The PDK used here is IHP SG13G2 with a modified .lib file: the timing, capacitance and power values were changed, while the .lef, .gds and wire RC files are unchanged. All results below are for the modified .lib, and differ from what the original PDK gives.

**src/rtl/csr_tohost_drain.sv**
```systemverilog
// csr_tohost_drain
// Captures CSR writes to the tohost address into a small FIFO and drains each
// captured 32-bit word as a byte stream (LSB first) over valid/ready.
//
// Optional build macro: CSR_DRAIN_SYNC_EN
//   defined   - each frame is prefixed with sync byte 8'hA5 (5-byte frames)
//   undefined - SYNC state compiled out (4-byte frames)
//
// Ports:
//   clk, rst_n          clock, asynchronous active-low reset
//   csr_we/addr/wdata   CSR write port tapped from the core
//   tx_data, tx_valid   registered byte stream towards the UART
//   tx_ready            sink ready; byte accepted on tx_valid && tx_ready
//   last_value          most recent captured write (including dropped ones)
//   count               buffered words, excluding the word being sent
//   overflow            sticky, set when a write is dropped on a full FIFO
//
// state  | meaning
// IDLE   | no frame in flight; pops the head word when count != 0
// SYNC   | presenting sync byte 8'hA5 (CSR_DRAIN_SYNC_EN only)
// BYTE   | presenting shift register byte selected by idx
`timescale 1ns/1ps
module csr_tohost_drain #(
  parameter logic [11:0] CSR_ADDR   = 12'h51E,
  parameter int          FIFO_DEPTH = 4
) (
  input  logic                          clk,
  input  logic                          rst_n,
  input  logic                          csr_we,
  input  logic [11:0]                   csr_addr,
  input  logic [31:0]                   csr_wdata,
  output logic [7:0]                    tx_data,
  output logic                          tx_valid,
  input  logic                          tx_ready,
  output logic [31:0]                   last_value,
  output logic [$clog2(FIFO_DEPTH):0]   count,
  output logic                          overflow
);

  localparam int PW = $clog2(FIFO_DEPTH);
  localparam int CW = PW + 1;
  localparam logic [CW-1:0] FULL_CNT = CW'(FIFO_DEPTH);

`ifdef CSR_DRAIN_SYNC_EN
  typedef enum logic [1:0] {ST_IDLE, ST_SYNC, ST_BYTE} state_t;
`else
  typedef enum logic [1:0] {ST_IDLE, ST_BYTE} state_t;
`endif

  state_t        state, state_nx;
  logic [31:0]   mem [FIFO_DEPTH];
  logic [PW-1:0] wr_ptr, rd_ptr;
  logic [31:0]   shreg, shreg_nx;
  logic [1:0]    idx, idx_nx;
  logic          valid_nx;
  logic [7:0]    data_nx;
  logic          hit, full, push, pop;

  assign hit  = csr_we && (csr_addr == CSR_ADDR);
  assign full = (count == FULL_CNT);
  // A pop in the same cycle frees a slot, so a full FIFO still accepts the push.
  assign push = hit && (!full || pop);

  always_ff @(posedge clk) begin
    if (push) mem[wr_ptr] <= csr_wdata;
  end

  always_ff @(posedge clk or negedge rst_n) begin
    if (!rst_n) begin
      wr_ptr     <= '0;
      rd_ptr     <= '0;
      count      <= '0;
      overflow   <= 1'b0;
      last_value <= 32'h0;
    end else begin
      if (hit) last_value <= csr_wdata;
      if (hit && !push) overflow <= 1'b1;
      if (push) wr_ptr <= wr_ptr + 1'b1;
      if (pop)  rd_ptr <= rd_ptr + 1'b1;
      case ({push, pop})
        2'b10:   count <= count + 1'b1;
        2'b01:   count <= count - 1'b1;
        default: count <= count;
      endcase
    end
  end

  always_ff @(posedge clk or negedge rst_n) begin
    if (!rst_n) begin
      state    <= ST_IDLE;
      shreg    <= 32'h0;
      idx      <= 2'd0;
      tx_valid <= 1'b0;
      tx_data  <= 8'h00;
    end else begin
      state    <= state_nx;
      shreg    <= shreg_nx;
      idx      <= idx_nx;
      tx_valid <= valid_nx;
      tx_data  <= data_nx;
    end
  end

  // Outputs are computed from the next state so they can be registered
  // without an extra cycle of latency.
  always_comb begin
    state_nx = state;
    shreg_nx = shreg;
    idx_nx   = idx;
    pop      = 1'b0;
    case (state)
      ST_IDLE: begin
        if (count != '0) begin
          pop      = 1'b1;
          shreg_nx = mem[rd_ptr];
          idx_nx   = 2'd0;
`ifdef CSR_DRAIN_SYNC_EN
          state_nx = ST_SYNC;
`else
          state_nx = ST_BYTE;
`endif
        end
      end
`ifdef CSR_DRAIN_SYNC_EN
      ST_SYNC: begin
        if (tx_ready) state_nx = ST_BYTE;
      end
`endif
      ST_BYTE: begin
        if (tx_ready) begin
          if (idx == 2'd3) state_nx = ST_IDLE;
          else             idx_nx   = idx + 2'd1;
        end
      end
      default: state_nx = ST_IDLE;
    endcase

    valid_nx = 1'b0;
    data_nx  = 8'h00;
    case (state_nx)
`ifdef CSR_DRAIN_SYNC_EN
      ST_SYNC: begin
        valid_nx = 1'b1;
        data_nx  = 8'hA5;
      end
`endif
      ST_BYTE: begin
        valid_nx = 1'b1;
        data_nx  = shreg_nx[{idx_nx, 3'b000} +: 8];
      end
      default: begin
        valid_nx = 1'b0;
        data_nx  = 8'h00;
      end
    endcase
  end

endmodule

```
**config.mk**
```make
export PLATFORM = ihp-sg13g2
export DESIGN_NAME = csr_tohost_drain
export DESIGN_NICKNAME = d
export VERILOG_FILES = /design/src/rtl/csr_tohost_drain.sv
export SDC_FILE = /design/constraint.sdc
export NUM_CORES = 1
export LEC_CHECK = 0
export ABC_AREA = 0
export BUFFER_PORTS_ARGS = -buffer_cell sg13g2_buf_1
export CORE_ASPECT_RATIO = 0.7
export CORE_UTILIZATION = 29
export CTS_CLUSTER_DIAMETER = 50
export DETAILED_ROUTE_END_ITERATION = 6
export LIB_FILES = /design/modified/sg13g2_stdcell_typ_1p20V_25C.lib
export PLACE_DENSITY = 0.5
export SYNTH_ARGS = -nofsm -noshare
export SYNTH_HDL_FRONTEND = slang
export SYNTH_SLANG_ARGS = --single-unit
```
**constraint.sdc**
```tcl
create_clock -name clk -period 1.7 [get_ports clk]
set_clock_uncertainty 0.1 [all_clocks]
set_input_delay 0.255 -clock clk [delete_from_list [all_inputs] [get_ports clk]]
set_output_delay 0.255 -clock clk [all_outputs]
set_load 0.01 [all_outputs]
```
**ihp-sg13g2_excerpts/config.mk**
```make
# Some lines of ihp-sg13g2/config.mk
# A value set with ?= is a default, which the design's own settings replace.
export DONT_USE_CELLS += \
sg13g2_lgcp_1 \
sg13g2_sighold \
sg13g2_slgcp_1 \
sg13g2_dfrbp_2
export IO_PLACER_V ?= Metal2
export IO_PLACER_H ?= Metal3
export MIN_ROUTING_LAYER    ?= Metal2
export MAX_ROUTING_LAYER    ?= Metal5
```
**ihp-sg13g2_excerpts/tech.lef**
```lef
# Some lines of ihp-sg13g2/lef/sg13g2_tech.lef
LAYER Metal1
  TYPE ROUTING ;
  DIRECTION HORIZONTAL ;
  PITCH 0.42 ;
  WIDTH 0.16 ;
END Metal1
LAYER Metal2
  TYPE ROUTING ;
  DIRECTION VERTICAL ;
  PITCH 0.48 ;
  WIDTH 0.20 ;
END Metal2
LAYER Metal3
  TYPE ROUTING ;
  DIRECTION HORIZONTAL ;
  PITCH 0.42 ;
  WIDTH 0.20 ;
END Metal3
LAYER Metal4
  TYPE ROUTING ;
  DIRECTION VERTICAL ;
  PITCH 0.48 ;
  WIDTH 0.20 ;
END Metal4
LAYER Metal5
  TYPE ROUTING ;
  DIRECTION HORIZONTAL ;
  PITCH 0.42 ;
  WIDTH 0.20 ;
END Metal5
# Some lines of ihp-sg13g2/lef/sg13g2_stdcell.lef
SITE CoreSite
  CLASS CORE ;
  SIZE 0.48 BY 3.78 ;
END CoreSite
```
**ihp-sg13g2_excerpts/setRC.tcl**
```tcl
# Some lines of ihp-sg13g2/setRC.tcl
# Resistance in kohm and capacitance in pF, per um of wire. Final timing uses extracted values instead.
set_layer_rc -layer Metal2 -resistance 2.53519E-03 -capacitance 1.69121E-04
set_layer_rc -layer Metal3 -resistance 1.54329E-03 -capacitance 1.82832E-04
set_layer_rc -layer Metal4 -resistance 6.31424E-04 -capacitance 1.66454E-04
set_layer_rc -layer Metal5 -resistance 6.84051E-04 -capacitance 8.57431E-05
set_wire_rc -signal -resistance 2.07259E-03 -capacitance 1.73072E-04
set_wire_rc -clock -resistance 2.48603E-03 -capacitance 1.44812E-04
```
**ihp-sg13g2_excerpts/modified/cells.lib**
```liberty
/* modified .lib (not the original values) */
/* Excerpt of the modified library that the flow read. It holds, for a selection of cell families,
   the type with the most total area after synthesis of run 1. Some cells of the worst setup path
   after layout of run 1 are included. Some of that path's arcs have their delay table, with only
   the index points near the path's slews and loads. Of an arc's conditions, only those that set its
   delay on the path are kept. Further tables are examples, with their first few index points only.
   Other cells, attributes and tables are omitted. */
/* /design/modified/sg13g2_stdcell_typ_1p20V_25C.lib (modified) */
library (sg13g2_stdcell_typ_1p20V_25C) {
  delay_model : table_lookup;
  capacitive_load_unit (1,pf);
  leakage_power_unit : "1pW";
  time_unit : "1ns";
  voltage_unit : "1V";
  nom_voltage : 1.2;
  power_lut_template (POWER_7x7ds1) {
    variable_1 : input_transition_time;
    variable_2 : total_output_net_capacitance;
  }
  lu_table_template (TIMING_DELAY_7x7ds1) {
    variable_1 : input_net_transition;
    variable_2 : total_output_net_capacitance;
  }
  power_lut_template (passive_POWER_7x1ds1) {
    variable_1 : input_transition_time;
  }
  cell (sg13g2_a21oi_1) {
    area : 9.072;
    cell_leakage_power : 125.925;
    pin (Y) {
      direction : "output";
      function : "!((A1*A2)+B1)";
      max_capacitance : 0.3;
      timing () {
        related_pin : "A2";
        timing_sense : negative_unate;
        timing_type : combinational;
        cell_rise (TIMING_DELAY_7x7ds1) {
          index_1 ("0.0186, 0.0966");
          index_2 ("0.001, 0.0234");
          values ( \
            "0.055495, 0.188316", \
            "0.0839557, 0.221833" \
          );
        }
      }
    }
    pin (A1) {
      direction : "input";
      capacitance : 0.00340573;
    }
    pin (A2) {
      direction : "input";
      capacitance : 0.00344592;
    }
    pin (B1) {
      direction : "input";
      capacitance : 0.00325247;
    }
  }
  cell (sg13g2_and2_1) {
    area : 9.072;
    cell_leakage_power : 140.362;
    pin (X) {
      direction : "output";
      function : "(A*B)";
      max_capacitance : 0.3;
      timing () {
        related_pin : "A";
        timing_sense : positive_unate;
        timing_type : combinational;
        cell_fall (TIMING_DELAY_7x7ds1) {
          index_1 ("0.0186, 0.0966");
          index_2 ("0.001, 0.0234, 0.039");
          values ( \
            "0.0546891, 0.108929, 0.142805", \
            "0.0872394, 0.142832, 0.176845" \
          );
        }
      }
    }
    pin (A) {
      direction : "input";
      capacitance : 0.00231373;
    }
    pin (B) {
      direction : "input";
      capacitance : 0.00230787;
    }
  }
  cell (sg13g2_buf_1) {
    area : 7.2576;
    cell_leakage_power : 144.515;
    pin (X) {
      direction : "output";
      function : "A";
      max_capacitance : 0.3;
      timing () {
        related_pin : "A";
        timing_sense : positive_unate;
        timing_type : combinational;
        cell_rise (TIMING_DELAY_7x7ds1) {
          index_1 ("0.0186, 0.0966");
          index_2 ("0.039, 0.0648");
          values ( \
            "0.111224, 0.161573", \
            "0.135012, 0.185283" \
          );
        }
      }
    }
    pin (A) {
      direction : "input";
      capacitance : 0.00224076;
    }
  }
  cell (sg13g2_dfrbpq_1) {
    area : 48.9888;
    cell_leakage_power : 806.615;
    pin (Q) {
      direction : "output";
      function : "IQ";
      max_capacitance : 0.3;
      timing () {
        related_pin : "CLK";
        timing_sense : non_unate;
        timing_type : rising_edge;
        cell_fall (TIMING_DELAY_7x7ds1) {
          index_1 ("0.0186, 0.0966");
          index_2 ("0.0234, 0.039, 0.0648");
          values ( \
            "0.1422, 0.165737, 0.204584", \
            "0.16786, 0.19149, 0.230317" \
          );
        }
      }
    }
    pin (CLK) {
      direction : "input";
      capacitance : 0.00254811;
      internal_power () {
        rise_power (passive_POWER_7x1ds1) {
          index_1 ("0.0186, 0.0966, 0.174");
          values ( \
            "0.0140294, 0.0135388, 0.0135724" \
          );
        }
      }
    }
    pin (D) {
      direction : "input";
      capacitance : 0.00130605;
    }
    pin (RESET_B) {
      direction : "input";
      capacitance : 0.00467973;
    }
    ff (IQ,IQN) {
      clear : "RESET_B'";
      clocked_on : "CLK";
      next_state : "D";
    }
  }
  cell (sg13g2_inv_1) {
    area : 5.4432;
    cell_leakage_power : 68.6735;
    pin (Y) {
      direction : "output";
      function : "!(A)";
      max_capacitance : 0.3;
      timing () {
        related_pin : "A";
        timing_sense : negative_unate;
        timing_type : combinational;
        cell_rise (TIMING_DELAY_7x7ds1) {
          index_1 ("0.0186, 0.0966");
          index_2 ("0.001, 0.0234");
          values ( \
            "0.0189195, 0.0781051", \
            "0.0366467, 0.117189" \
          );
        }
      }
    }
    pin (A) {
      direction : "input";
      capacitance : 0.00243733;
    }
  }
  cell (sg13g2_mux2_1) {
    area : 18.144;
    cell_leakage_power : 268.51;
    pin (X) {
      direction : "output";
      function : "(!S*A0)+(S*A1)";
      max_capacitance : 0.3;
      timing () {
        related_pin : "S";
        timing_sense : negative_unate;
        timing_type : combinational;
        when : "(A0 * !A1)";
        cell_fall (TIMING_DELAY_7x7ds1) {
          index_1 ("0.0186, 0.0966");
          index_2 ("0.001, 0.0234");
          values ( \
            "0.098411, 0.145326", \
            "0.122114, 0.168978" \
          );
        }
      }
      internal_power () {
        related_pin : "S";
        rise_power (POWER_7x7ds1) {
          index_1 ("0.0186, 0.0966, 0.174");
          index_2 ("0.001, 0.0234, 0.039");
          values ( \
            "0.00989368, 0.0103085, 0.0103385", \
            "0.00979412, 0.0101879, 0.0102516", \
            "0.00976011, 0.0100768, 0.0101439" \
          );
        }
      }
    }
    pin (A0) {
      direction : "input";
      capacitance : 0.00272494;
    }
    pin (A1) {
      direction : "input";
      capacitance : 0.00282692;
    }
    pin (S) {
      direction : "input";
      capacitance : 0.0049493;
    }
  }
  cell (sg13g2_nand2_1) {
    area : 7.2576;
    cell_leakage_power : 120.243;
    pin (Y) {
      direction : "output";
      function : "!(A*B)";
      max_capacitance : 0.3;
    }
    pin (A) {
      direction : "input";
      capacitance : 0.00288593;
    }
    pin (B) {
      direction : "input";
      capacitance : 0.00297812;
    }
  }
  cell (sg13g2_nand2_2) {
    area : 10.8864;
    pin (Y) {
      direction : "output";
      function : "!(A*B)";
      max_capacitance : 0.6;
      timing () {
        related_pin : "B";
        timing_sense : negative_unate;
        timing_type : combinational;
        cell_fall (TIMING_DELAY_7x7ds1) {
          index_1 ("0.0966, 0.174");
          index_2 ("0.001, 0.0468");
          values ( \
            "0.0470315, 0.139525", \
            "0.0579956, 0.165396" \
          );
        }
      }
    }
    pin (A) {
      direction : "input";
      capacitance : 0.00559162;
    }
    pin (B) {
      direction : "input";
      capacitance : 0.00571313;
    }
  }
  cell (sg13g2_nor2_1) {
    area : 7.2576;
    cell_leakage_power : 101.167;
    pin (Y) {
      direction : "output";
      function : "!(A+B)";
      max_capacitance : 0.3;
    }
    pin (A) {
      direction : "input";
      capacitance : 0.00374004;
    }
    pin (B) {
      direction : "input";
      capacitance : 0.00359044;
    }
  }
  cell (sg13g2_nor3_2) {
    area : 16.3296;
    pin (Y) {
      direction : "output";
      function : "!(A+B+C)";
      max_capacitance : 0.6;
      timing () {
        related_pin : "C";
        timing_sense : negative_unate;
        timing_type : combinational;
        cell_rise (TIMING_DELAY_7x7ds1) {
          index_1 ("0.0186, 0.0966, 0.174");
          index_2 ("0.001, 0.0468");
          values ( \
            "0.0365753, 0.200286", \
            "0.0549266, 0.223443", \
            "0.066195, 0.247624" \
          );
        }
      }
    }
    pin (A) {
      direction : "input";
      capacitance : 0.00708442;
    }
    pin (B) {
      direction : "input";
      capacitance : 0.00707471;
    }
    pin (C) {
      direction : "input";
      capacitance : 0.00685338;
    }
  }
  cell (sg13g2_o21ai_1) {
    area : 9.072;
    cell_leakage_power : 263.411;
    pin (Y) {
      direction : "output";
      function : "!((A1+A2)*B1)";
      max_capacitance : 0.3;
      timing () {
        related_pin : "A1";
        timing_sense : negative_unate;
        timing_type : combinational;
        cell_rise (TIMING_DELAY_7x7ds1) {
          index_1 ("0.0186, 0.0966, 0.174");
          index_2 ("0.001, 0.0234, 0.039");
          values ( \
            "0.0875624, 0.292951, 0.433589", \
            "0.124906, 0.335402, 0.47641", \
            "0.149188, 0.371732, 0.513257" \
          );
        }
      }
      internal_power () {
        related_pin : "B1";
        rise_power (POWER_7x7ds1) {
          index_1 ("0.0186, 0.0966, 0.174");
          index_2 ("0.001, 0.0234, 0.039");
          values ( \
            "0.00264099, 0.00344187, 0.00342998", \
            "0.00240182, 0.0030738, 0.00313457", \
            "0.00263305, 0.00284822, 0.00306086" \
          );
        }
      }
    }
    pin (A1) {
      direction : "input";
      capacitance : 0.00300068;
    }
    pin (A2) {
      direction : "input";
      capacitance : 0.00297313;
    }
    pin (B1) {
      direction : "input";
      capacitance : 0.00285657;
    }
  }
  cell (sg13g2_or2_1) {
    area : 9.072;
    cell_leakage_power : 159.704;
    pin (X) {
      direction : "output";
      function : "(A+B)";
      max_capacitance : 0.3;
      timing () {
        related_pin : "A";
        timing_sense : positive_unate;
        timing_type : combinational;
        cell_rise (TIMING_DELAY_7x7ds1) {
          index_1 ("0.0186, 0.0966");
          index_2 ("0.001, 0.0234");
          values ( \
            "0.0496027, 0.10766", \
            "0.0823068, 0.140825" \
          );
        }
      }
    }
    pin (A) {
      direction : "input";
      capacitance : 0.00286375;
    }
    pin (B) {
      direction : "input";
      capacitance : 0.00266466;
    }
  }
  cell (sg13g2_tiehi) {
    area : 7.2576;
    cell_leakage_power : 103.358;
    pin (L_HI) {
      direction : "output";
      function : "1";
    }
  }
  cell (sg13g2_xnor2_1) {
    area : 14.5152;
    cell_leakage_power : 218.139;
    pin (Y) {
      direction : "output";
      function : "!(A^B)";
      max_capacitance : 0.3;
      timing () {
        related_pin : "A";
        timing_sense : non_unate;
        timing_type : combinational;
        cell_rise (TIMING_DELAY_7x7ds1) {
          index_1 ("0.0186, 0.0966, 0.174");
          index_2 ("0.001, 0.0234, 0.039");
          values ( \
            "0.0603797, 0.206921, 0.306745", \
            "0.090951, 0.242627, 0.342856", \
            "0.109942, 0.273467, 0.374562" \
          );
        }
      }
    }
    pin (A) {
      direction : "input";
      capacitance : 0.00663371;
    }
    pin (B) {
      direction : "input";
      capacitance : 0.00600421;
    }
  }
}
```
# results with the modified .lib
# The excerpt's cells in the synthesized netlist of run 1
[synth_cells_by_type] cell="dfrbpq_1" count=211 total_area_um2=10336.6
[synth_cells_by_type] cell="mux2_1" count=196 total_area_um2=3556.2
[synth_cells_by_type] cell="o21ai_1" count=18 total_area_um2=163.3
[synth_cells_by_type] cell="nand2_1" count=21 total_area_um2=152.4
[synth_cells_by_type] cell="buf_1" count=20 total_area_um2=145.2
[synth_cells_by_type] cell="a21oi_1" count=12 total_area_um2=108.9
[synth_cells_by_type] cell="nor2_1" count=13 total_area_um2=94.3
[synth_cells_by_type] cell="xnor2_1" count=6 total_area_um2=87.1
[synth_cells_by_type] cell="inv_1" count=10 total_area_um2=54.4
[synth_cells_by_type] cell="and2_1" count=4 total_area_um2=36.3
[synth_cells_by_type] cell="or2_1" count=2 total_area_um2=18.1
[synth_cells_by_type] cell="nor3_2" count=1 total_area_um2=16.3
[synth_cells_by_type] cell="nand2_2" count=1 total_area_um2=10.9
[synth_cells_by_type] cell="tiehi" count=1 total_area_um2=7.3
[synth_cells_by_type] cell="types not in the excerpt (21)" count=107 total_area_um2=2129.8
[synth_cells_by_type] cell="all cells" count=623 total_area_um2=16917.2

# Worst setup path after layout of run 1, arc by arc
# With extracted wires. A load is pins plus wire; the timer also models wire resistance, so a delay can differ from the table's value at that load.
[layout_path_start] path_kind="reg2reg" launch_clock_arrival_ns=0.1742
[layout_path_arcs] cell="dfrbpq_1" pins="CLK->Q" edges="rise->fall" wire_delay_in_ns=0.0000 input_slew_ns=0.0162 output_load_pF=0.0313 cell_delay_ns=0.1529 t_out_ns=0.3271
[layout_path_arcs] cell="buf_1" pins="A->X" edges="fall->fall" wire_delay_in_ns=0.0007 input_slew_ns=0.0690 output_load_pF=0.0382 cell_delay_ns=0.1137 t_out_ns=0.4416
[layout_path_arcs] cell="and2_1" pins="A->X" edges="fall->fall" wire_delay_in_ns=0.0007 input_slew_ns=0.0866 output_load_pF=0.0149 cell_delay_ns=0.1174 t_out_ns=0.5596
[layout_path_arcs] cell="a21oi_1" pins="A2->Y" edges="fall->rise" wire_delay_in_ns=0.0002 input_slew_ns=0.0541 output_load_pF=0.0164 cell_delay_ns=0.1614 t_out_ns=0.7212
[layout_path_arcs] cell="nand2_2" pins="B->Y" edges="rise->fall" wire_delay_in_ns=0.0001 input_slew_ns=0.1618 output_load_pF=0.0114 cell_delay_ns=0.0800 t_out_ns=0.8013
[layout_path_arcs] cell="nor3_2" pins="C->Y" edges="fall->rise" wire_delay_in_ns=0.0001 input_slew_ns=0.0608 output_load_pF=0.0072 cell_delay_ns=0.0688 t_out_ns=0.8702
[layout_path_arcs] cell="buf_1" pins="A->X" edges="rise->rise" wire_delay_in_ns=0.0001 input_slew_ns=0.0670 output_load_pF=0.0630 cell_delay_ns=0.1709 t_out_ns=1.0412
[layout_path_arcs] cell="buf_2" pins="A->X" edges="rise->rise" wire_delay_in_ns=0.0036 input_slew_ns=0.1819 output_load_pF=0.0583 cell_delay_ns=0.1449 t_out_ns=1.1897
[layout_path_arcs] cell="mux2_1" pins="S->X" edges="rise->fall" wire_delay_in_ns=0.0004 input_slew_ns=0.0881 output_load_pF=0.0049 cell_delay_ns=0.1278 t_out_ns=1.3179
[layout_path_end] arrival_time_ns=1.3179 t_required_ns=1.6923 setup_slack_ns=0.3743

# results with the modified .lib
==> results of run 1 <==
[worst max-delay path: cells and delay by family (launching register included)]
kind	cells	cell delay [ns]
buffers and inverters	3	0.42
and+or+nand+nor	3	0.27
AOI/OAI and AO/OA	1	0.16
DFF	1	0.15
muxes	1	0.13
[synthesized netlist by cell type, drive strengths merged]
| cell type | instances | share of area [%] |
|---|---|---|
| o21ai | 18 | 0.97 |
| and3 | 1 | 0.075 |
| nor4 | 2 | 0.19 |
| a21oi | 12 | 0.64 |
| a22oi | 8 | 0.51 |
| nand3 | 7 | 0.38 |
| nand3b | 2 | 0.15 |
| mux4 | 32 | 7.2 |
| and2 | 4 | 0.21 |
| or2 | 2 | 0.11 |
| buf | 43 | 2.6 |
| xnor2 | 6 | 0.51 |
| a21o | 2 | 0.15 |
| inv | 10 | 0.32 |
| nand2b | 2 | 0.11 |
| dfrbpq | 211 | 61 |
| nand4 | 6 | 0.39 |
| nand2 | 22 | 0.97 |
| tiehi | 1 | 0.043 |
| or3 | 2 | 0.16 |
| mux2 | 198 | 21 |
| a221oi | 7 | 0.60 |
| nor2 | 13 | 0.56 |
| xor2 | 1 | 0.086 |
| nor2b | 6 | 0.32 |
| and4 | 1 | 0.086 |
| nor3 | 4 | 0.26 |
[sequential cells by signal, indices dropped and copies added, names as in the netlist, 2 cells and up]
| name | flops |
|---|---|
| rd_ptr | 2 |
| idx | 2 |
| wr_ptr | 2 |
| mem | 128 |
| last_value | 32 |
| shreg | 32 |
| count | 3 |
| tx_data | 8 |
[stage by stage]
| stage | std cells | total power, µW | area, µm² |
|---|---|---|---|
| CTS | 937 | 16790 | 21190 |
| global route | 937 | 17110 | 21190 |
| floorplan | 750 | 10450 | 17840 |
| global placement | 871 | 10890 | 18620 |
| finish | 937 | 16680 | 21190 |
| detailed placement | 871 | 10880 | 18620 |
[power by group through the flow]
stage	Sequential (µW)	Clock, µW	Combinational, µW
floorplan	8800	0	1650
global placement	8900	0	1990
detailed placement	8890	0	1990
CTS	8850	5950	1990
global route	8860	6150	2100
finish	8840	5870	1970
[worst paths after layout]
path / start / slack (ns) / end
hold / removal: shreg[6]$_DFF_PN0_ / 0.11 / shreg[6]$_DFF_PN0_
min in group asynchronous: rst_n / 0.25 / shreg[6]$_DFF_PN0_
setup / recovery: tx_valid$_DFF_PN0_ / 0.37 / mem[0][10]$_DFFE_PP_
hold reg to reg: shreg[6]$_DFF_PN0_ / 0.11 / shreg[6]$_DFF_PN0_
setup reg to reg: tx_valid$_DFF_PN0_ / 0.37 / mem[0][10]$_DFFE_PP_
max in group asynchronous: rst_n / 0.89 / last_value[27]$_DFFE_PN0P_
[layout make-up]
| cell class | count | share of cell area (%) |
|---|---|---|
| repair buffers | 164 | 5.771 |
| flip-flops and latches | 211 | 48.78 |
| tie cells | 128 | 4.384 |
| multi-input cells | 358 | 28.66 |
| clock inverters | 7 | 0.2740 |
| clock buffers | 59 | 11.88 |
| inverters | 10 | 0.2569 |
[cell families (layout without fill, tap and decap cells)]
family          Yosys count  after routing  synth area share (%)
compound gates           47             47                 2.873
flops                   211            211                 61.10
buf+inv                  53            240                 2.960
simple gates             74             74                 3.958
xor+xnor                  7              7                0.6006
other cells               1            128               0.04290
mux                     230            230                 28.46
[per-layer routing]
layer	wire length (µm)	part of all wire [%]
Metal5	0	0
Metal4	72	0.23
Metal3	16880	53
Metal2	14650	46
[cells in the final DEF (no fill, tap or decap), types with 3 or more instances in the layout]
| cell type | instances |
|---|---|
| mux2_1 | 196 |
| tiehi | 128 |
| buf_1 | 152 |
| a221oi_1 | 7 |
| nand3_1 | 7 |
| buf_2 | 12 |
| nand4_1 | 6 |
| nor3_1 | 3 |
| nor2_1 | 13 |
| and2_1 | 4 |
| mux4_1 | 32 |
| a21oi_1 | 12 |
| nor2b_1 | 6 |
| inv_1 | 10 |
| o21ai_1 | 18 |
| nand2_1 | 21 |
| xnor2_1 | 6 |
| a22oi_1 | 8 |
| buf_8 | 4 |
| inv_2 | 5 |
| buf_16 | 53 |
| dfrbpq_1 | 211 |
==> results.toml, run 1 <==
[outcome]
status = "finished clean"

[power]
sw_frac_of_total_pct = 16.34
powerDensity_mw_per_mm2 = 787.3
p_int_uw = 13950
irDropWorstVdd_v = 0.01066
switchingPower_uw = 2726
p_clk_share_pct = 35.2
power_leakage_uw = 4.231
comb_power_share_pct = 11.8
seq_power_share_pct = 53.0

[detailed_routing]
wl_per_cell_um = 33.73
num_vias = 5481
via_per_inst = 5.850
dr.pass1.iters = 4
drt_iter0_markers = 137
routed_wl_mm = 31.60
drcViolationCount = 0
final_antenna_net_count = 0

[layout]
multi_input_area_mm2 = 0.006073
syn_to_final_growth_pct = 25.26
drive_gt1_share_pct = 8.965
fin_util_pct = 36.73
fillers = 3443
fin_nets = 963
diodes = 0
seqCellArea_mm2 = 0.01034

[synth]
syn_area_mm2 = 0.01692
seq_area_frac_synth_pct = 61.10
syn-mean-instance-area_um2 = 27.15
yosysUniqueCellTypes = 35
ys_warn_count = 1
ys_ff_latch = 211
syn_inst = 623

[worst_hold_path]
hp-class = "flip-flop to flip-flop"
min_path_cells = 2

[timing]
timing.setup.tns_ns = 0
grt_setup_unrepaired = "false"
setup_violations = 0
fmax_mhz = 754.3
hold_viol_final = 0
drv_slew = 0
hold_ws_ns = 0.1075
slew_headroom_pct = 86.87
drv_fanout = 0
post-route-period-util_pct = 77.98
period_needed_ns = 1.326
fin_ws_ns = 0.3743
worst_slew_pin_slew_ns = 0.3291

[placed_design]
pre_cts_slack_ns = 0.2378
place.gp.congestion = 0.4773
dp_hpwl_mm = 24.04
port_buffers = 92

[grt]
grt_busiest_layer = "Metal2"
grt_use_metal4_pct = 0
grt_pass1_vias = 6302
use_metal3_pct = 10.80
grt_max_degree = 9
antenna_found_initial = 0
grt_use_metal2_pct = 10.96
grt_overflow_total = 0
grt_usage_pct = 5.461
grt_pass1_wl_mm = 46.97

[clock_tree]
cts_root_buffer = "buf_16"
clock_path_buffers = 3
clock-sinks = 211
clk_pin_slew_worst_paths_ns = 0.02
insertion_delay_ns = 0.17
post_cts_resized = 0
cts_hold_buf = 0
cts_tree = "done"
htree_levels = 3
cts_setup_buffers = 0
cts_buffers = 42

[worst_setup_path]
crit_path_frequent_cell = "buf_1"
slowest_delay_ns = 0.17
critPathKind = "flip-flop to flip-flop"
setup.worst_path.start_class = "flip-flop"
cp-end-kind = "flip-flop"
critPathMaxFanout = 8
arrival_ns = 1.32
cp_slowest_cell = "buf_1"
reg2reg_depth = 8
worstPathCellList = "buf_1 -> and2_1 -> a21oi_1 -> nand2_2 -> nor3_2 -> buf_1 -> buf_2 -> mux2_1"
critPathRequiredTime_ns = 1.69

[floorplan]
die_w_um = 323.7
ios = 93
tap_cells = 0
rows = 53
dieArea_mm2 = 0.07674
core_area_mm2 = 0.05770
start_util_pct = 29.32
die_h_um = 237.1

[flow_run]
cap_violations = 0
(Power assumes the default switching activity.)
==> inputs of run 2 (changes only) <==
PLACE_DENSITY = 0.51   (was 0.5)
clock period = 1.2 ns   (was 1.7 ns; I/O delays follow)
# results with the modified .lib
==> run 2 against run 1 <==
- critical endpoint is now tx_data[6]$_DFF_PN0_
- global-route usage is the same
- total power grew 43%
- count of clock-buffer cells in the layout grew 5
- combinational power grew 50%
- register-to-register slack lost 0.26 ns
- largest cell class unchanged
- final area grew 2.5%
- critical path depth shrank 2
- flip-flop and latch count is the same
- clock power grew 44%
- non-clock buffer count grew 26
- final cell count grew 3.4%
==> results.toml, run 2 (synthesis gave the netlist of run 1 again) <==
[placed_design]
place.gp.congestion = 0.4827
pre_cts_slack_ns = 0.01403
dp_hpwl_mm = 23.92
port_buffers = 92

[detailed_routing]
drcViolationCount = 0
wl_per_cell_um = 32.60
via_per_inst = 5.780
dr.pass1.iters = 4
final_antenna_net_count = 0
drt_iter0_markers = 181
num_vias = 5601
routed_wl_mm = 31.59

[layout]
fin_util_pct = 37.65
reg_top3 = "mem x128, last_value x32, shreg x32"
regMostFlops = "mem"
largest_reg_flops = 128
syn_to_final_growth_pct = 28.40
final_cell_mix = "dfrbpq_1, mux2_1, buf_1"
fin_nets = 990
diodes = 0
final_common_cell = "dfrbpq_1"
drive_gt1_share_pct = 12.69

[grt]
grt_pass1_vias = 6435
grt_max_degree = 9
grt_use_metal2_pct = 11.33
grt_overflow_total = 0
grt_busiest_layer = "Metal2"
grt_use_metal4_pct = 0
use_metal3_pct = 10.51
grt_usage_pct = 5.461
antenna_found_initial = 0
grt_pass1_wl_mm = 47.49

[clock_tree]
cts_tree = "done"
cts_buffers = 43
post_cts_resized = 0
cts_setup_buffers = 0
cts_root_buffer = "buf_16"
clock-sinks = 211
cts_hold_buf = 0
clock_path_buffers = 3
htree_levels = 3
insertion_delay_ns = 0.17
clk_pin_slew_worst_paths_ns = 0.02

[worst_setup_path]
crit_path_frequent_cell = "o21ai_1"
setup.worst_path.start_class = "flip-flop"
startpoint = "tx_valid$_DFF_PN0_"
slowest_delay_ns = 0.18
critPathKind = "flip-flop to flip-flop"
r2r_start = "tx_valid$_DFF_PN0_"
arrival_ns = 1.07
worstPathCellList = "buf_2 -> nand2_1 -> xnor2_1 -> o21ai_1 -> o21ai_1 -> a21o_1"
critPathMaxFanout = 7
critPathRequiredTime_ns = 1.19
reg2reg_depth = 6
cp-end-kind = "flip-flop"
cp_slowest_cell = "dfrbpq_1"

[power]
irDropWorstVdd_v = 0.01154
power_leakage_uw = 4.169
finalPower_uw = 23860
powerDensity_mw_per_mm2 = 1098

[floorplan]
tap_cells = 0
core_area_mm2 = 0.05770
rows = 53
ios = 93
start_util_pct = 29.32
die_w_um = 323.7
dieArea_mm2 = 0.07674
die_h_um = 237.1

[timing]
hold_viol_final = 0
drv_fanout = 0
fmax_mhz = 925.0
setup_violations = 0
timing.setup.tns_ns = 0
slew_headroom_pct = 91.16
fin_ws_ns = 0.1189
post-route-period-util_pct = 90.09
worst_slew_pin_slew_ns = 0.2218
period_needed_ns = 1.081
grt_setup_unrepaired = "false"
drv_slew = 0

[flow_run]
cap_violations = 0

[worst_hold_path]
hp-class = "primary input to flip-flop"
min_path_cells = 2
min-delay-start = "csr_wdata[11]"

[outcome]
status = "finished clean"
run 2: path summary, 6_finish.rpt:
path / end / slack (ns)
max in group asynchronous: shreg[17]$_DFF_PN0_ / 0.53
setup / recovery: tx_data[6]$_DFF_PN0_ / 0.12
hold / removal: last_value[11]$_DFFE_PN0P_ / 0.07
min in group asynchronous: last_value[0]$_DFFE_PN0P_ / 0.26
hold reg to reg: shreg[6]$_DFF_PN0_ / 0.10
setup reg to reg: tx_data[6]$_DFF_PN0_ / 0.12
run 2: layout make-up:
| type | instances | area, µm² |
|---|---|---|
| Fill cell | 3459 | 35980 |
| Sequential cell | 211 | 10340 |
| Multi-Input combinational cell | 358 | 6080 |
| Clock buffer | 64 | 2569 |
| Timing Repair Buffer | 190 | 1687 |
| Tie cell | 128 | 929.0 |
| Clock inverter | 8 | 65.32 |
| Inverter | 10 | 54.43 |
run 2: report_power, final:
part / switching (µW) / internal [µW]
clock: 2610 / 5830
sequential: 97.2 / 12400
combinational: 1220 / 1730
total: 3930 / 19900
run 2: worst max-delay path, delay by kind of cell (launching register included):
| family | cells | cell delay [ns] |
|---|---|---|
| AOI/OAI and AO/OA | 3 | 0.42 |
| DFF | 1 | 0.18 |
| xor gates and xnor gates | 1 | 0.13 |
| buffers and inverters | 1 | 0.09 |
| and+or+nand+nor | 1 | 0.07 |
run 2: metrics by stage:
stage	instance area, µm²	cells	hold slack [ns]
finish	21720	969	0.07444
global route	21720	969	0.05062
global placement	19080	897	0.1014
CTS	21710	969	0.04064
detailed placement	19080	897	0.1008
floorplan	17840	750	0.08451
run 2: routing by layer:
layer | routed length [µm] | vias up
Metal1 | - | 3033
Metal2 | 14860 | 2552
Metal3 | 16600 | 16
Metal4 | 129 | 0
Metal5 | 0 | -
==> inputs of run 3 (changes only) <==
SETUP_SLACK_MARGIN = 0.3   (was not set)
# results with the modified .lib
==> run 3 against run 2 <==
- flip-flop and latch count unchanged
- critical path depth rose by 7
- worst setup slack improved by 0.027 ns
==> results.toml, run 3 (synthesis gave the netlist of run 1 again) <==
[outcome]
status = "finished clean"

[detailed_routing]
wl_metal3_mm = 17.60
routed_wl_mm = 32.59
dr.pass1.iters = 4
wl_metal2_mm = 14.93
via_per_inst = 5.632
wl_per_cell_um = 32.01
drt_iter0_markers = 167
dr_wl_metal4_um = 65
num_vias = 5733
final_antenna_net_count = 0
drcViolationCount = 0

[layout]
drive_gt1_share_pct = 18.47
fillers = 3354
final_cell_mix = "dfrbpq_1, mux2_1, buf_1"
fin_nets = 1041
multi_input_area_mm2 = 0.006136
regMostFlops = "mem"
diodes = 0
fin_cells = 1018
syn_to_final_growth_pct = 37.18
largest_reg_flops = 128
final_common_cell = "dfrbpq_1"
reg_top3 = "mem x128, last_value x32, shreg x32"
seqCellArea_mm2 = 0.01035

[placed_design]
dp_hpwl_mm = 23.97
placed_cells = 898
port_buffers = 92
place.gp.congestion = 0.4792

[worst_setup_path]
crit_path_frequent_cell = "buf_1"
arrival_ns = 1.04
critPathRequiredTime_ns = 1.19
path_buf_inv = 10
cp-end-kind = "flip-flop"
worstPathCellList = "buf_2 -> buf_1 -> buf_1 -> buf_1 -> buf_2 -> buf_1 -> buf_1 -> buf_1 -> buf_1 -> buf_2 -> and4_1 -> o21ai_1 -> nand3_1"
slowest_delay_ns = 0.15
cp_slowest_cell = "dfrbpq_2"
setup.worst_path.start_class = "flip-flop"
critPathMaxFanout = 7
critPathKind = "flip-flop to flip-flop"
critPathTopFamily = "buffers and inverters"

[floorplan]
ios = 93
tap_cells = 0
core_area_mm2 = 0.05770
die_h_um = 237.1
dieArea_mm2 = 0.07674
rows = 53
start_util_pct = 29.32
die_w_um = 323.7

[worst_hold_path]
hp-class = "primary input to flip-flop"

[power]
irDropWorstVdd_v = 0.01666
power_leakage_uw = 4.057
finalPower_uw = 24290
powerDensity_mw_per_mm2 = 1047

[clock_tree]
clk_pin_slew_worst_paths_ns = 0.02
clock_path_buffers = 3
clock-sinks = 211
cts_root_buffer = "buf_16"
insertion_delay_ns = 0.17
htree_levels = 3
cts_tree = "done"
cts_buffers = 44

[grt]
grt_usage_pct = 5.599
grt_overflow_total = 0
grt_pass1_wl_mm = 48.33
antenna_found_initial = 0
grt_pass1_vias = 6495
grt_max_degree = 9

[flow_run]
cap_violations = 0

[timing]
setup_violations = 0
grt_setup_unrepaired = "true"
hold_viol_final = 0
period_needed_ns = 1.054
fmax_mhz = 948.9
post-route-period-util_pct = 87.82
drv_fanout = 0
worst_slew_pin_slew_ns = 0.2323
slew_headroom_pct = 90.74
drv_slew = 0
-- run 3: cell count changes in the layout (fill, tap and decap cells not counted), sizes merged --
| cell | delta |
|---|---|
| buf | +50 |
| inv | -1 |
-- run 3: routing by layer --
metal / share of wire [%] / track usage (%) / vias up
Metal1: - / - / 3129
Metal2: 46 / 11.12 / 2588
Metal3: 54 / 11.17 / 16
Metal4: 0.20 / 0 / 0
Metal5: 0 / 0 / -
-- run 3: path summary, 6_finish.rpt --
path	from	to	slack, ns	cells past startpoint
worst min register to register	shreg[6]$_DFF_PN0_	shreg[6]$_DFF_PN0_	0.10	2
worst min-delay path	csr_wdata[17]	mem[3][17]$_DFFE_PP_	0.07	2
worst max register to register	tx_valid$_DFF_PN0_	count[1]$_DFFE_PN0P_	0.15	13
max in group asynchronous	rst_n	shreg[23]$_DFF_PN0_	0.55	3
min in group asynchronous	rst_n	last_value[2]$_DFFE_PN0P_	0.24	2
worst max-delay path	tx_valid$_DFF_PN0_	count[1]$_DFFE_PN0P_	0.15	13
-- run 3: report_power, final --
group | total, µW | internal (µW) | switching (µW)
clock network | 8410 | 5800 | 2600
registers | 12600 | 12400 | 166
logic | 3330 | 2060 | 1270
-- run 3: timing repair --
item	in CTS	in global routing
hold buffers	0	0
gates cloned	0	0
gates resized for setup	66	45
setup buffers	25	24
pin swaps	20	18
setup endpoints to repair	173	196
-- run 3: metrics by stage --
step                      instance area (µm²)  setup WS [ns]  hold WS [ns]  util [%]  setup TNS [ns]
after floorplan                         18180        0.05437       0.08446         -               0
after global placement                  19210        0.01416       0.09818     33.30               0
after detailed placement                19210       -0.01015        0.1018     33.30        -0.03790
final                                   23210         0.1461       0.07472     40.22               0
after CTS                               22690         0.1655       0.02315     39.32               0
after global routing                    23210        0.08585       0.05780     40.22               0
-- run 3: layout make-up --
type	instances	share of cell area [%]
clock buffer	64	11.04
clock inverter	7	0.2345
inverter	10	0.2502
multi-input combinational	358	26.44
sequential	211	44.58
tie	128	4.003
timing repair buffer	240	13.45
